File: config.mk
export PLATFORM = asap7
export DESIGN_NAME = i2s_pcm_sched
export DESIGN_NICKNAME = d
export VERILOG_FILES = /design/src/rtl/i2s_pcm_sched_pkg.sv /design/src/rtl/i2s_pcm_fifo.sv /design/src/rtl/i2s_pcm_sched.sv
export SDC_FILE = /design/constraint.sdc
export NUM_CORES = 1
export LEC_CHECK = 0
export BUFFER_PORTS_ARGS = -buffer_cell BUFx3_ASAP7_75t_R
export CAP_MARGIN = 30
export CELL_PAD_IN_SITES_DETAIL_PLACEMENT = 1
export CELL_PAD_IN_SITES_GLOBAL_PLACEMENT = 1
export CORE_UTILIZATION = 44
export CORNER = BC
export DETAILED_ROUTE_END_ITERATION = 16
export GPL_TIMING_DRIVEN = 0
export PLACE_DENSITY_LB_ADDON = 0.25
export SYNTH_ARGS = -nofsm -noshare
export SYNTH_HDL_FRONTEND = slang
export SYNTH_SLANG_ARGS = --single-unit
File: constraint.sdc
# times in ps, capacitances in fF
create_clock -name clk_i -period 270 [get_ports clk_i]
set_clock_uncertainty 10 [all_clocks]
set_input_delay 13.5 -clock clk_i [delete_from_list [all_inputs] [get_ports clk_i]]
set_output_delay 13.5 -clock clk_i [all_outputs]
set_load 0.5 [all_outputs]
File: src/rtl/i2s_pcm_sched_pkg.sv
`default_nettype none
// ---------------------------------------------------------------------------
// i2s_pcm_sched_pkg : shared widths, stereo field slices, underrun policy. Rev 1.0
// ---------------------------------------------------------------------------
package i2s_pcm_sched_pkg;

  localparam int unsigned c_sample_w = 16;
  localparam int unsigned c_stereo_w = 32;

  typedef logic [c_sample_w-1:0] sample_t;
  typedef logic [c_stereo_w-1:0] stereo_t;

  typedef enum logic {
    URUN_ZERO = 1'b0,
    URUN_HOLD = 1'b1
  } urun_policy_e;

  function automatic sample_t left_of(input stereo_t w);
    return w[31:16];
  endfunction

  function automatic sample_t right_of(input stereo_t w);
    return w[15:0];
  endfunction

endpackage
`default_nettype wire

File: src/rtl/i2s_pcm_fifo.sv
`default_nettype none
// ---------------------------------------------------------------------------
// i2s_pcm_fifo : circular stereo-sample buffer, head-of-queue read. Rev 1.0
// ---------------------------------------------------------------------------
module i2s_pcm_fifo
  import i2s_pcm_sched_pkg::*;
#(
  parameter int unsigned DEPTH_LOG2 = 3
) (
  input  logic                clk_i,
  input  logic                reset_i,
  input  logic                flush_i,
  input  logic                wr_en_i,
  input  logic [c_stereo_w-1:0] wr_data_i,
  input  logic                pop_i,
  output logic [c_stereo_w-1:0] head_o,
  output logic [DEPTH_LOG2:0] level_o,
  output logic                full_o,
  output logic                empty_o
);

  localparam int unsigned c_depth = 1 << DEPTH_LOG2;
  localparam logic [DEPTH_LOG2:0] c_one = (DEPTH_LOG2+1)'(1);
  localparam logic [DEPTH_LOG2:0] c_full_lvl = (DEPTH_LOG2+1)'(c_depth);

  stereo_t             mem_q [c_depth];
  logic [DEPTH_LOG2:0] wr_ptr_q, wr_ptr_d;
  logic [DEPTH_LOG2:0] rd_ptr_q, rd_ptr_d;
  logic                w_do_wr;
  logic                w_do_pop;

  // Extra pointer MSB separates full from empty when the index bits match.
  assign level_o  = wr_ptr_q - rd_ptr_q;
  assign full_o   = (level_o == c_full_lvl);
  assign empty_o  = (level_o == '0);
  assign w_do_wr  = wr_en_i & ~full_o & ~flush_i;
  assign w_do_pop = pop_i & ~empty_o & ~flush_i;
  assign head_o   = mem_q[rd_ptr_q[DEPTH_LOG2-1:0]];

  always_comb begin
    wr_ptr_d = wr_ptr_q;
    rd_ptr_d = rd_ptr_q;
    if (flush_i) begin
      wr_ptr_d = '0;
      rd_ptr_d = '0;
    end else begin
      if (w_do_wr)  wr_ptr_d = wr_ptr_q + c_one;
      if (w_do_pop) rd_ptr_d = rd_ptr_q + c_one;
    end
  end

  always_ff @(posedge clk_i or posedge reset_i) begin
    if (reset_i) begin
      wr_ptr_q <= '0;
      rd_ptr_q <= '0;
    end else begin
      wr_ptr_q <= wr_ptr_d;
      rd_ptr_q <= rd_ptr_d;
    end
  end

  always_ff @(posedge clk_i) begin
    if (w_do_wr) mem_q[wr_ptr_q[DEPTH_LOG2-1:0]] <= wr_data_i;
  end

endmodule
`default_nettype wire

File: src/rtl/i2s_pcm_sched.sv
`default_nettype none
// ---------------------------------------------------------------------------
// i2s_pcm_sched : two-port sample arbiter + per-frame pop for I2S DAC. Rev 1.0
// ---------------------------------------------------------------------------
module i2s_pcm_sched
  import i2s_pcm_sched_pkg::*;
#(
  parameter int unsigned DEPTH_LOG2 = 3,
  parameter int unsigned POP_EDGE   = 1,
  parameter int unsigned URUN_BITS  = 16
) (
  input  logic                  clk_i,
  input  logic                  reset_i,
  input  logic                  lrck_i,
  input  logic                  enable_i,
  input  logic                  hold_last_i,
  input  logic                  req0_valid_i,
  input  logic [c_stereo_w-1:0] req0_data_i,
  output logic                  req0_ready_o,
  input  logic                  req1_valid_i,
  input  logic [c_stereo_w-1:0] req1_data_i,
  output logic                  req1_ready_o,
  output logic [c_sample_w-1:0] l_out_o,
  output logic [c_sample_w-1:0] r_out_o,
  output logic [DEPTH_LOG2:0]   level_o,
  output logic                  frame_tick_o,
  output logic                  underrun_o,
  input  logic                  urun_clr_i,
  output logic [URUN_BITS-1:0]  urun_cnt_o
);

  logic                 lrck_d_q;
  logic                 frame_tick_q;
  logic                 en_q;
  logic                 last_q, last_d;
  logic                 underrun_q, underrun_d;
  logic [URUN_BITS-1:0] urun_cnt_q, urun_cnt_d;
  sample_t              l_q, l_d;
  sample_t              r_q, r_d;

  logic                 w_pop_edge;
  logic                 w_grant0, w_grant1;
  logic                 w_xfer0, w_xfer1;
  logic                 w_wr_en;
  stereo_t              w_wr_data;
  stereo_t              w_head;
  logic                 w_full, w_empty;
  logic                 w_pop, w_urun;
  urun_policy_e         w_policy;

  if (POP_EDGE != 0) begin : g_pop_rise
    assign w_pop_edge = lrck_i & ~lrck_d_q;
  end else begin : g_pop_fall
    assign w_pop_edge = ~lrck_i & lrck_d_q;
  end

  // last_q = 1 means req1 was granted last, so req0 wins the next tie.
  assign w_grant0     = req0_valid_i & (~req1_valid_i | last_q);
  assign w_grant1     = req1_valid_i & (~req0_valid_i | ~last_q);
  assign req0_ready_o = w_grant0 & ~w_full & en_q;
  assign req1_ready_o = w_grant1 & ~w_full & en_q;
  assign w_xfer0      = req0_valid_i & req0_ready_o;
  assign w_xfer1      = req1_valid_i & req1_ready_o;
  assign w_wr_en      = w_xfer0 | w_xfer1;
  assign w_wr_data    = w_xfer1 ? req1_data_i : req0_data_i;

  assign w_pop    = frame_tick_q & en_q & ~w_empty;
  assign w_urun   = frame_tick_q & en_q & w_empty;
  assign w_policy = urun_policy_e'(hold_last_i);

  i2s_pcm_fifo #(
    .DEPTH_LOG2 (DEPTH_LOG2)
  ) u_fifo (
    .clk_i     (clk_i),
    .reset_i   (reset_i),
    .flush_i   (~en_q),
    .wr_en_i   (w_wr_en),
    .wr_data_i (w_wr_data),
    .pop_i     (w_pop),
    .head_o    (w_head),
    .level_o   (level_o),
    .full_o    (w_full),
    .empty_o   (w_empty)
  );

  always_comb begin
    last_d     = last_q;
    l_d        = l_q;
    r_d        = r_q;
    underrun_d = underrun_q;
    urun_cnt_d = urun_cnt_q;

    if (w_xfer0)      last_d = 1'b0;
    else if (w_xfer1) last_d = 1'b1;

    if (frame_tick_q) begin
      if (!en_q) begin
        l_d = '0;
        r_d = '0;
      end else if (!w_empty) begin
        l_d = left_of(w_head);
        r_d = right_of(w_head);
      end else if (w_policy == URUN_ZERO) begin
        l_d = '0;
        r_d = '0;
      end
    end

    // Clear wins over an underrun landing in the same cycle.
    if (urun_clr_i) begin
      underrun_d = 1'b0;
      urun_cnt_d = '0;
    end else if (w_urun) begin
      underrun_d = 1'b1;
      if (urun_cnt_q != '1) urun_cnt_d = urun_cnt_q + URUN_BITS'(1);
    end
  end

  always_ff @(posedge clk_i or posedge reset_i) begin
    if (reset_i) begin
      lrck_d_q     <= 1'b0;
      frame_tick_q <= 1'b0;
      en_q         <= 1'b0;
      last_q       <= 1'b1;
      underrun_q   <= 1'b0;
      urun_cnt_q   <= '0;
      l_q          <= '0;
      r_q          <= '0;
    end else begin
      lrck_d_q     <= lrck_i;
      frame_tick_q <= w_pop_edge;
      en_q         <= enable_i;
      last_q       <= last_d;
      underrun_q   <= underrun_d;
      urun_cnt_q   <= urun_cnt_d;
      l_q          <= l_d;
      r_q          <= r_d;
    end
  end

  assign l_out_o      = l_q;
  assign r_out_o      = r_q;
  assign frame_tick_o = frame_tick_q;
  assign underrun_o   = underrun_q;
  assign urun_cnt_o   = urun_cnt_q;

endmodule
`default_nettype wire
==> reports/results.ini, run 1 <==
[timing]
timing.final.setup_violations=317
finalHoldViolations=1
maxSlewViolCount=0
unrepaired_setup_endpoints_after_global_routing=true
worst-slew-pin-transition_ps=125
fin_crit_ps=335
min_period_over_period_pct=124
timing.final.ws_setup_ps=-65.2
worst_slew_margin_pct=60.9
fmax_mhz=2980
fin_worst_hold_slack_ps=-0.196

[floorplanning]
die-height_microns=24.4
floorplan.initialDensity_pct=44.7
core_area_sq_um=495
floorplan.die_area_sq_um=597
die_width_microns=24.4
rows=82
io_pins=128

[drt]
drc=0
route.detailed.vias_per_inst=7.65
route.m4.wl_microns=691
finalWirelength_microns=6890
drt.antenna.violating_nets=0
detailroute.wirelength.m3_microns=3430
detailedRoute.firstPassIterationCount=4
dr_total_vias=17800
wire_per_inst_microns=2.96
routedLengthm2_microns=2630
drt_iter0_markers=426

[placed_design]
hpwl_dp_microns=4160
numPlacedInstances=2042
port-buffer-count=126
pre_cts_slack_ps=-78.1
place_congestion=0.593

[critical_path]
timing.setup.critical_path_class=reg2reg
worstPathRequired_ps=321
worst_setup_path_endpoint=u_fifo.mem_q[7][16]
critical_path.startpoint_type=flip-flop
r2r_cells=12
startpoint=u_fifo.rd_ptr_q[0]
worst_r2r_endpoint=u_fifo.mem_q[7][16]
r2r-start=u_fifo.rd_ptr_q[0]
reg2reg_slack_ps=-65
cp-end-kind=flip-flop
worst-endpoint-arrival_ps=386
crit_fanout=8

[synthesis]
sequential_area_share_after_synthesis_pct=44.2
synthesis.area_per_instance_sq_um=0.131
async_flop_share_pct=19.2
flip_flop_and_latch_count_after_synthesis=317
synth.distinct_cells=42
ys.flop_type=DFFHQNx1
netlist_area_sq_um=221
postSynthCellCount=1691
yosys_warnings=1

[final_layout]
area_delta_synth_final_pct=26.8
layout.nets=2227
final_cell_count_no_fill=2330
post_route_cells_drive_above_1_share_pct=50.2
mostFrequentLayoutCells=NAND2x1 (358), OA21x2 (261), DFFHQNx1 (256)
final_util_pct=56.7
num_antenna_cells=0
final_common_cell=NAND2x1

[grt]
grt_usage_pct=13.0
global_route_wire_length_before_repair_microns=9490
grt_max_degree=37
grt_pass1_vias=16200
globalRouteOverflowTotal=0

[pwr]
leakagePower_nw=213
fin_total_pwr_w=0.00584
worst_ir_drop_vdd_v=0.00710
power_density_nw_per_um2=20800

[cts]
clockBufferDepth=3
clk_transition_reported_paths_ps=17
tritoncts.num_buffers=18
clk_latency_ps=70
cts.sinks=317
htree_levels=1
clock_tree_from_tritoncts=built
clk_root_buffer_cell=BUFx8

[run_status]
failing_checks=hold timing, setup timing
outcome=finished, violations left

[min_path]
source_of_the_worst_hold_timing_path=req0_data_i[7]
holdCritPathClass=in2reg
worstHoldPathCells=5

[job]
max_cap_viol_count=0

[synth_stat cells (all sizes together), types with 5 or more instances]
cell / n / area, sq um
AND2: 7 / 0.612
AND3: 7 / 0.612
AO21: 47 / 4.55
AO32: 32 / 3.73
BUF: 133 / 10.7
DFFASRHQN: 61 / 23.1
DFFHQN: 256 / 74.6
INV: 192 / 8.44
NAND2: 390 / 34.1
NOR2: 7 / 0.612
OA21: 261 / 26.6
OA211: 170 / 19.8
OAI21: 10 / 1.17
OR2: 6 / 0.583
OR3: 71 / 6.27
OR4: 9 / 0.933
XNOR2: 5 / 0.816
XOR2: 5 / 0.802
[cells by family after synthesis]
family / Yosys count / share of synthesized area (%)
XOR/XNOR: 10 / 0.731
buffers and inverters: 325 / 8.66
AO/OA/AOI/OAI: 530 / 26.0
adder cells (fa/ha/maj): 1 / 0.0922
AND/OR/NAND/NOR: 507 / 20.3
other: 1 / 0.0198
flip-flops: 317 / 44.2
[worst min-delay path by stage]
stage	endpoint	slack [ps]
3_3_place_gp	en_q	4
6_report	u_fifo.mem_q[1][7]	-0.2
2_1_floorplan	en_q	-6
5_1_grt	u_fifo.mem_q[2][7]	0.9
3_5_place_dp	en_q	4
4_1_cts	en_q	0.1
[sequential cells by signal (all words and copies together), names as in the netlist]
signal	count
frame_tick_o	1
r_out_o	16
u_fifo.wr_ptr_q	4
u_fifo.mem_q	256
u_fifo.rd_ptr_q	4
en_q	1
last_q	1
underrun_o	1
l_out_o	16
urun_cnt_o	16
lrck_d_q	1
[per-stage QoR]
| step | setup TNS [ps] | hold WS, ps | instance area, sq um |
|---|---|---|---|
| 2_1_floorplan | -7462 | -6.47 | 226 |
| 3_3_place_gp | -18213 | 3.85 | 242 |
| 3_5_place_dp | -18475 | 3.97 | 242 |
| 4_1_cts | -13488 | 0.143 | 269 |
| 5_1_grt | -19945 | 0.901 | 281 |
| 6_report | -18324 | -0.196 | 281 |
[layer usage]
layer | vias to the layer above | GRT usage [%] | share of wire [%]
M3 | 1032 | 28.0 | 50
M2 | 10200 | 30.8 | 38
M7 | - | 0 | 0
M6 | 0 | 0 | 0
M5 | 0 | 1.81 | 1.9
M4 | 107 | 2.32 | 10
M1 | 6509 | - | -
[cell type report]
type	instances	area, sq um
inverter	192	8.62
multi-input combinational	1048	106
timing repair buffer	385	35.4
clock buffer	27	7.00
sequential	317	97.8
fill	3444	214
clock inverter	5	0.467
buffer	131	17.6
tie	61	2.67
tap	164	4.78
[power by group]
part | internal (W) | switching (W)
sequential | 0.00228 | 0.000284
combinational | 0.00110 | 0.000777
clock | 0.000737 | 0.000656
[critical path, stage by stage, from the launching register on]
cell         delay [ps]
DFFASRHQNx1          52
INVx4                 9
AND2x4               15
INVx3                 6
FAx1                 23
XNOR2x1              24
XNOR2x2              32
OR3x2                30
BUFx6f               18
BUFx12f              19
OA211x2              23
AO21x2               27
OA21x2               21
[repair_timing]
| item | CTS | global route |
|---|---|---|
| resized for setup | 105 | 143 |
| setup buffers | 34 | 37 |
| setup endpoints to repair | 318 | 317 |
| pin swaps | 54 | 84 |
| hold buffers | 157 | 0 |
| hold endpoints to repair | 306 | 0 |
| gates cloned | 9 | 25 |
(Power assumes the default switching activity.)
==> run 2: changes to the inputs <==
--- a/config.mk
+++ b/config.mk
@@ -16,4 +16,6 @@
 export PLACE_DENSITY_LB_ADDON = 0.25
 export SYNTH_ARGS = -nofsm -noshare
 export SYNTH_HDL_FRONTEND = slang
+export SYNTH_HIERARCHICAL = 1
+export SYNTH_MINIMUM_KEEP_SIZE = 0
 export SYNTH_SLANG_ARGS = --single-unit
==> reports/results.ini, run 2 <==
[run_status]
outcome=finished, violations left  ; unchanged
failing_checks=setup timing  ; was hold timing, setup timing

[critical_path]
worst_setup_path_endpoint=u_fifo/mem_q[1][0]  ; was u_fifo.mem_q[7][16]
worstPathRequired_ps=318  ; was 321 ps
startpoint=u_fifo/rd_ptr_q[0]  ; was u_fifo.rd_ptr_q[0]
crit_fanout=6  ; was 8
cp-end-kind=flip-flop  ; unchanged
r2r-start=u_fifo/rd_ptr_q[0]  ; was u_fifo.rd_ptr_q[0]
worst-endpoint-arrival_ps=497  ; was 386 ps
reg2reg_slack_ps=-179  ; was -65 ps
worst_r2r_endpoint=u_fifo/mem_q[1][0]  ; was u_fifo.mem_q[7][16]
critical_path.startpoint_type=flip-flop  ; unchanged
timing.setup.critical_path_class=reg2reg  ; unchanged
r2r_cells=23  ; was 12

[cts]
clk_transition_reported_paths_ps=16  ; was 17 ps
htree_levels=1  ; unchanged
clock_tree_from_tritoncts=built  ; unchanged
clk_latency_ps=71  ; was 70 ps
clk_root_buffer_cell=BUFx8  ; unchanged
clockBufferDepth=3  ; unchanged
tritoncts.num_buffers=18  ; unchanged
cts.sinks=317  ; unchanged

[grt]
grt_max_degree=38  ; was 37
globalRouteOverflowTotal=0  ; unchanged
grt_usage_pct=13.4  ; was 13.0%
global_route_wire_length_before_repair_microns=10300  ; was 9490 microns
grt_pass1_vias=17900  ; was 16200

[pwr]
power_density_nw_per_um2=16500  ; was 20800 nW/um^2
leakagePower_nw=209  ; was 213 nW
worst_ir_drop_vdd_v=0.00704  ; was 0.00710 V

[timing]
unrepaired_setup_endpoints_after_global_routing=true  ; unchanged
timing.final.setup_violations=318  ; was 317
maxSlewViolCount=0  ; unchanged
finalHoldViolations=0  ; was 1
fin_crit_ps=449  ; was 335 ps
worst_slew_margin_pct=74.1  ; was 60.9%
final.setup.tns_ps=-46197  ; was -18324 ps
min_period_over_period_pct=166  ; was 124%
worst-slew-pin-transition_ps=82.8  ; was 125 ps
timing.final.ws_setup_ps=-179  ; was -65.2 ps
fmax_mhz=2230  ; was 2980 MHz

[final_layout]
area_delta_synth_final_pct=24.2  ; was 26.8%
layout.nets=2433  ; was 2227
post_route_cells_drive_above_1_share_pct=41.2  ; was 50.2%
num-fill-cells=3747  ; was 3444
final_common_cell=INVx1  ; was NAND2x1
num_antenna_cells=0  ; unchanged
mostFrequentLayoutCells=INVx1 (287), BUFx2 (260), DFFHQNx1 (256)  ; was NAND2x1 (358), OA21x2 (261), DFFHQNx1 (256)
max_ffs_per_register=256  ; unchanged
final_cell_count_no_fill=2539  ; was 2330
final_util_pct=55.4  ; was 56.7%

[job]
max_cap_viol_count=0  ; unchanged

[synthesis]
ys.flop_type=DFFHQNx1  ; unchanged
postSynthCellCount=1876  ; was 1691
synth_commonest_cells=INVx1 (293), DFFHQNx1 (256), AO21x1 (237)  ; was NAND2x1 (390), OA21x2 (261), DFFHQNx1 (256)
yosys_warnings=33  ; was 1
netlist.top_cell.by_area=DFFHQNx1  ; unchanged
synth.most_common_cell=INVx1  ; was NAND2x1
netlist_area_sq_um=232  ; was 221 sq um
synth.distinct_cells=41  ; was 42
flip_flop_and_latch_count_after_synthesis=317  ; unchanged
sequential_area_share_after_synthesis_pct=42.2  ; was 44.2%
synthesis.area_per_instance_sq_um=0.124  ; was 0.131 sq um
synth_top_cells_by_area=DFFHQNx1 (32%), DFFASRHQNx1 (10%), AO21x1 (8.9%), AND3x1 (8.8%), INVx1 (5.5%)  ; was DFFHQNx1 (34%), NAND2x1 (15%), OA21x2 (12%), DFFASRHQNx1 (10%), OA211x2 (9.0%)
yosysTopAreaCellShare_pct=32.2  ; was 33.7%
async_flop_share_pct=19.2  ; unchanged

[min_path]
holdCritPathClass=in2reg  ; unchanged
source_of_the_worst_hold_timing_path=urun_clr_i  ; was req0_data_i[7]

[drt]
wire_per_inst_microns=2.89  ; was 2.96 microns
route.detailed.vias_per_inst=7.68  ; was 7.65
finalWirelength_microns=7350  ; was 6890 microns
drt_iter0_markers=414  ; was 426
drc=0  ; unchanged
dr_total_vias=19500  ; was 17800
drt.antenna.violating_nets=0  ; unchanged
detailedRoute.firstPassIterationCount=4  ; unchanged

[placed_design]
port-buffer-count=127  ; was 126
pre_cts_slack_ps=-260  ; was -78.1 ps
hpwl_dp_microns=4800  ; was 4160 microns
numPlacedInstances=2231  ; was 2042
place_congestion=0.580  ; was 0.593

[floorplanning]
die_width_microns=24.9  ; was 24.4 microns
floorplan.die_area_sq_um=622  ; was 597 sq um
rows=84  ; was 82
io_pins=128  ; unchanged
floorplan.initialDensity_pct=44.6  ; was 44.7%
die-height_microns=24.9  ; was 24.4 microns
core_area_sq_um=519  ; was 495 sq um

run 2: cell types whose count changed after synthesis, moves of 90 or more:
cell	before	now
AO21x2	30	120
AND3x1	7	234
AO21x1	17	237
NAND2x1	390	105
OA21x2	261	37
INVx1	190	293
run 2: per-layer routing:
layer  wire, microns  global-route usage, %  share of wire (%)  up-vias
M6                 1                      0              0.014        2
M2              2640                   30.3                 36    10900
M7                 3                      0              0.041        -
M3              3750                   29.7                 51     1252
M5               207                   2.06                2.8        5
M1                 -                      -                  -     7200
M4               746                   2.45                 10      155
run 2: worst min path at each step:
| stage | slack (ps) | cells past startpoint | endpoint |
|---|---|---|---|
| after global placement | 4 | 1 | en_q |
| after detailed placement | 4 | 1 | en_q |
| after floorplan | -6 | 0 | en_q |
| final | 3 | 6 | urun_cnt_o[0] |
| after CTS | 0.1 | 6 | u_fifo/mem_q[7][5] |
| after global routing | 1 | 6 | urun_cnt_o[0] |
run 2: per-stage QoR:
step	area [sq um]	hold slack [ps]	total power (W)
after floorplan	237	-6.47	0.00315
after global placement	254	3.83	0.00335
after detailed placement	254	4.16	0.00337
after CTS	281	0.109	0.00470
after global routing	288	1.32	0.00487
final	288	3.48	0.00476
run 2: what timing repair did:
item / in CTS / in global routing
endpoints found under the hold margin: 370 / 3
gates cloned: 13 / 18
resized for setup: 91 / 73
setup endpoints to repair: 318 / 318
hold buffers: 177 / 5
pin swaps: 15 / 37
setup buffers: 36 / 31
run 2: kinds of logic (layout without fill, tap and decap cells):
group | Yosys count | in the layout | share of synthesized area [%]
and+or+nand+nor | 547 | 548 | 21.1
DFF | 317 | 317 | 42.2
AOI/OAI and AO/OA | 558 | 558 | 24.7
adders and majority gates | 1 | 1 | 0.0881
buffers and inverters | 443 | 878 | 11.3
other | 2 | 61 | 0.0378
xor gates and xnor gates | 8 | 8 | 0.566
run 2: layout make-up:
class / count / area, sq um / share of cell area (%)
multi-input cells: 1115 / 110 / 38.3
flip-flops and latches: 317 / 97.8 / 34.0
repair buffers: 405 / 35.8 / 12.4
plain buffers: 148 / 16.8 / 5.82
inverters: 294 / 13.1 / 4.55
clock buffers: 26 / 6.11 / 2.12
well taps: 168 / 4.90 / 1.70
tie cells: 61 / 2.67 / 0.927
clock inverters: 5 / 0.642 / 0.223
run 2: power by group:
| part | switching [W] | leakage [nW] | internal (W) |
|---|---|---|---|
| clock network | 0.000649 | 6.26 | 0.000631 |
| registers | 0.000130 | 46.6 | 0.00210 |
| logic | 0.000547 | 156 | 0.000698 |
run 2: worst max-delay path: stages (launching register included):
cell and delay, ps:
DFFASRHQNx1 47, INVx2 10, BUFx6f 14, NAND2x2 8, FAx1 17, XNOR2x1 21
XNOR2x1 18, OR3x2 28, OR3x2 30, BUFx12f 15, BUFx12f 12, INVx5 5
NOR2x2 7, NAND2x1 11, AO21x2 18, INVx3 7, BUFx6f 13, OR2x6 20
AND2x2 16, OA31x2 26, BUFx3 18, NAND2x2 19, BUFx6f 20, AO21x1 14
==> run 3: changes to the inputs <==
--- a/config.mk
+++ b/config.mk
@@ -12,7 +12,6 @@
 export CORE_UTILIZATION = 44
 export CORNER = BC
 export DETAILED_ROUTE_END_ITERATION = 16
-export GPL_TIMING_DRIVEN = 0
 export PLACE_DENSITY_LB_ADDON = 0.25
 export SYNTH_ARGS = -nofsm -noshare
 export SYNTH_HDL_FRONTEND = slang
==> reports/results.ini, run 3 (synthesized netlist as in run 2, its figures left out) <==
[final_layout]
final_common_cell=INVx1  ; unchanged
finalInstanceArea_sq_um=280  ; was 288 sq um
area_delta_synth_final_pct=20.7  ; was 24.2%
num_antenna_cells=0  ; unchanged
num-fill-cells=3681  ; was 3747
max_ffs_per_register=256  ; unchanged
final_cell_count_no_fill=2439  ; was 2539
final_util_pct=53.9  ; was 55.4%
post_route_cells_drive_above_1_share_pct=38.3  ; was 41.2%
layout.nets=2332  ; was 2433
mostFrequentLayoutCells=INVx1 (286), DFFHQNx1 (256), AND3x1 (230)  ; was INVx1 (287), BUFx2 (260), DFFHQNx1 (256)

[timing]
fin_crit_ps=385  ; was 449 ps
timing.final.ws_setup_ps=-115  ; was -179 ps
timing.final.setup_violations=316  ; was 318
maxSlewViolCount=0  ; unchanged
finalHoldViolations=0  ; unchanged
worst-slew-pin-transition_ps=163  ; was 82.8 ps
unrepaired_setup_endpoints_after_global_routing=true  ; unchanged
worst_slew_margin_pct=49.2  ; was 74.1%
fmax_mhz=2600  ; was 2230 MHz
fin_worst_hold_slack_ps=3.83  ; was 3.48 ps
final.setup.tns_ps=-29862  ; was -46197 ps
min_period_over_period_pct=143  ; was 166%

[pwr]
power_density_nw_per_um2=17400  ; was 16500 nW/um^2
leakagePower_nw=197  ; was 209 nW
combPwrFrac_pct=24.5  ; was 26.2%
p_switching_w=0.00133  ; about the same
internal_power_w=0.00355  ; was 0.00343 W
switching_share_pct=27.2  ; was 27.9%
clock_power_share_pct=29.9  ; was 26.9%
seq_power_share_pct=45.7  ; was 46.9%
worst_ir_drop_vdd_v=0.00699  ; was 0.00704 V

[floorplanning]
die-height_microns=24.9  ; unchanged
rows=84  ; unchanged
die_width_microns=24.9  ; unchanged
floorplan.die_area_sq_um=622  ; unchanged
floorplan.initialDensity_pct=44.6  ; unchanged
core_area_sq_um=519  ; unchanged
io_pins=128  ; unchanged

[drt]
drt_iter0_markers=436  ; was 414
route.detailed.vias_per_inst=7.74  ; was 7.68
drc=0  ; unchanged
finalWirelength_microns=6770  ; was 7350 microns
route.m4.wl_microns=681  ; was 746 microns
dr_total_vias=18900  ; was 19500
routedLengthm2_microns=2550  ; was 2640 microns
drt.antenna.violating_nets=0  ; unchanged
detailedRoute.firstPassIterationCount=4  ; unchanged
wire_per_inst_microns=2.78  ; was 2.89 microns
detailroute.wirelength.m3_microns=3400  ; was 3750 microns

[min_path]
holdCritPathClass=in2reg  ; unchanged

[cts]
htree_levels=1  ; unchanged
clk_transition_reported_paths_ps=14  ; was 16 ps
cts.sinks=317  ; unchanged
clk_latency_ps=68  ; was 71 ps
clock_tree_from_tritoncts=built  ; unchanged
tritoncts.num_buffers=18  ; unchanged
clk_root_buffer_cell=BUFx8  ; unchanged
clockBufferDepth=3  ; unchanged

[placed_design]
place_congestion=0.576  ; was 0.580
hpwl_dp_microns=4130  ; was 4800 microns
numPlacedInstances=2194  ; was 2231
port-buffer-count=127  ; unchanged
post_dp_cell_area_sq_um=251  ; was 254 sq um

[critical_path]
worstPathRequired_ps=318  ; about the same
cp_num_buf_inv=4  ; was 9
timing.critical_path.slowest_cell_delay_ps=48  ; was 47 ps
critical_path.cell_chain=INVx2 -> NAND2x2 -> FAx1 -> XNOR2x1 -> XNOR2x1 -> OR3x2 -> OR3x2 -> INVx3 -> NOR2x2 -> NAND2x1 -> AO21x2 -> INVx3 -> OR2x6 -> AND2x4 -> OA31x2 -> NAND2x2 -> BUFx3 -> AO21x1  ; was INVx2 -> BUFx6f -> NAND2x2 -> FAx1 -> XNOR2x1 -> XNOR2x1 -> OR3x2 -> OR3x2 -> BUFx12f -> BUFx12f -> INVx5 -> NOR2x2 -> NAND2x1 -> AO21x2 -> INVx3 -> BUFx6f -> OR2x6 -> AND2x2 -> OA31x2 -> BUFx3 -> NAND2x2 -> BUFx6f -> AO21x1
timing.critical_path.max_delay_family=simple AND/OR/NAND/NOR gates  ; unchanged
timing.setup.critical_path_class=reg2reg  ; unchanged
critical_path.startpoint_type=flip-flop  ; unchanged
critical_path.slowest_cell=DFFASRHQNx1  ; unchanged
crit_fanout=7  ; was 6
worst-endpoint-arrival_ps=433  ; was 497 ps
cp-end-kind=flip-flop  ; unchanged

[grt]
grt_pass1_vias=17600  ; was 17900
grt_max_degree=83  ; was 38
grt_usage_pct=12.8  ; was 13.4%
globalRouteOverflowTotal=0  ; unchanged
global_route_wire_length_before_repair_microns=9980  ; was 10300 microns

[job]
max_cap_viol_count=0  ; unchanged

[run_status]
failing_checks=setup timing  ; unchanged
outcome=finished, violations left  ; unchanged

## run 3: changes by cell type in the layout (fill, tap and decap cells not counted), sizes merged
cell / delta
INV: +1
BUF: -100
AND2: -1
## run 3: power by group through the flow
stage | Sequential [W] | Combinational (W) | Clock, W
2_1_floorplan | 0.00227 | 0.000878 | 0
3_3_place_gp | 0.00228 | 0.00107 | 0
3_5_place_dp | 0.00229 | 0.00109 | 0
4_1_cts | 0.00223 | 0.00118 | 0.00146
5_1_grt | 0.00224 | 0.00124 | 0.00151
6_report | 0.00223 | 0.00119 | 0.00146
## run 3: final timing paths
path,end,slack [ps],from,cells after the start
max,u_fifo/mem_q[1][11],-115,u_fifo/rd_ptr_q[0],18
max in group asynchronous,last_q,164,reset_i,9
max reg2reg,u_fifo/mem_q[1][11],-115,u_fifo/rd_ptr_q[0],18
min reg2reg,last_q,30,last_q,1
min,u_fifo/mem_q[7][10],4,req0_data_i[10],6
min in group asynchronous,frame_tick_o,8,reset_i,8
## run 3: what timing repair did
item,4_1_cts,5_1_grt
hold buffers,181,1
endpoints found under the hold margin,366,1
pin swaps,23,7
setup buffers,17,3
gates cloned,11,2
gates resized for setup,121,11
setup endpoints to repair,316,318
## run 3: cell type report
type	count	area [sq um]	share of cell area (%)
Clock inverter	6	0.744	0.266
Tap cell	168	4.90	1.75
Multi-Input combinational cell	1114	110	39.5
Clock buffer	26	7.41	2.65
Sequential cell	317	97.8	35.0
Tie cell	61	2.67	0.954
Timing Repair Buffer	453	42.8	15.3
Inverter	294	13.0	4.66
## run 3: worst min-delay path: cells and delay by family
kind / cells / cell delay (ps)
compound gates: 2 / 31
buf+inv: 4 / 48
## run 3: routing by layer
layer / track usage (%) / up-vias
M1: - / 6997
M2: 30.0 / 10600
M3: 27.5 / 1141
M4: 2.51 / 125
M5: 2.02 / 2
M6: 0 / 0
M7: 0 / -
## run 3: stage by stage
| step | setup slack (ps) | power [W] |
|---|---|---|
| after floorplan | -189 | 0.00315 |
| after CTS | -105 | 0.00487 |
| after detailed placement | -118 | 0.00337 |
| final | -115 | 0.00488 |
| after global routing | -121 | 0.00499 |
| after global placement | -114 | 0.00335 |
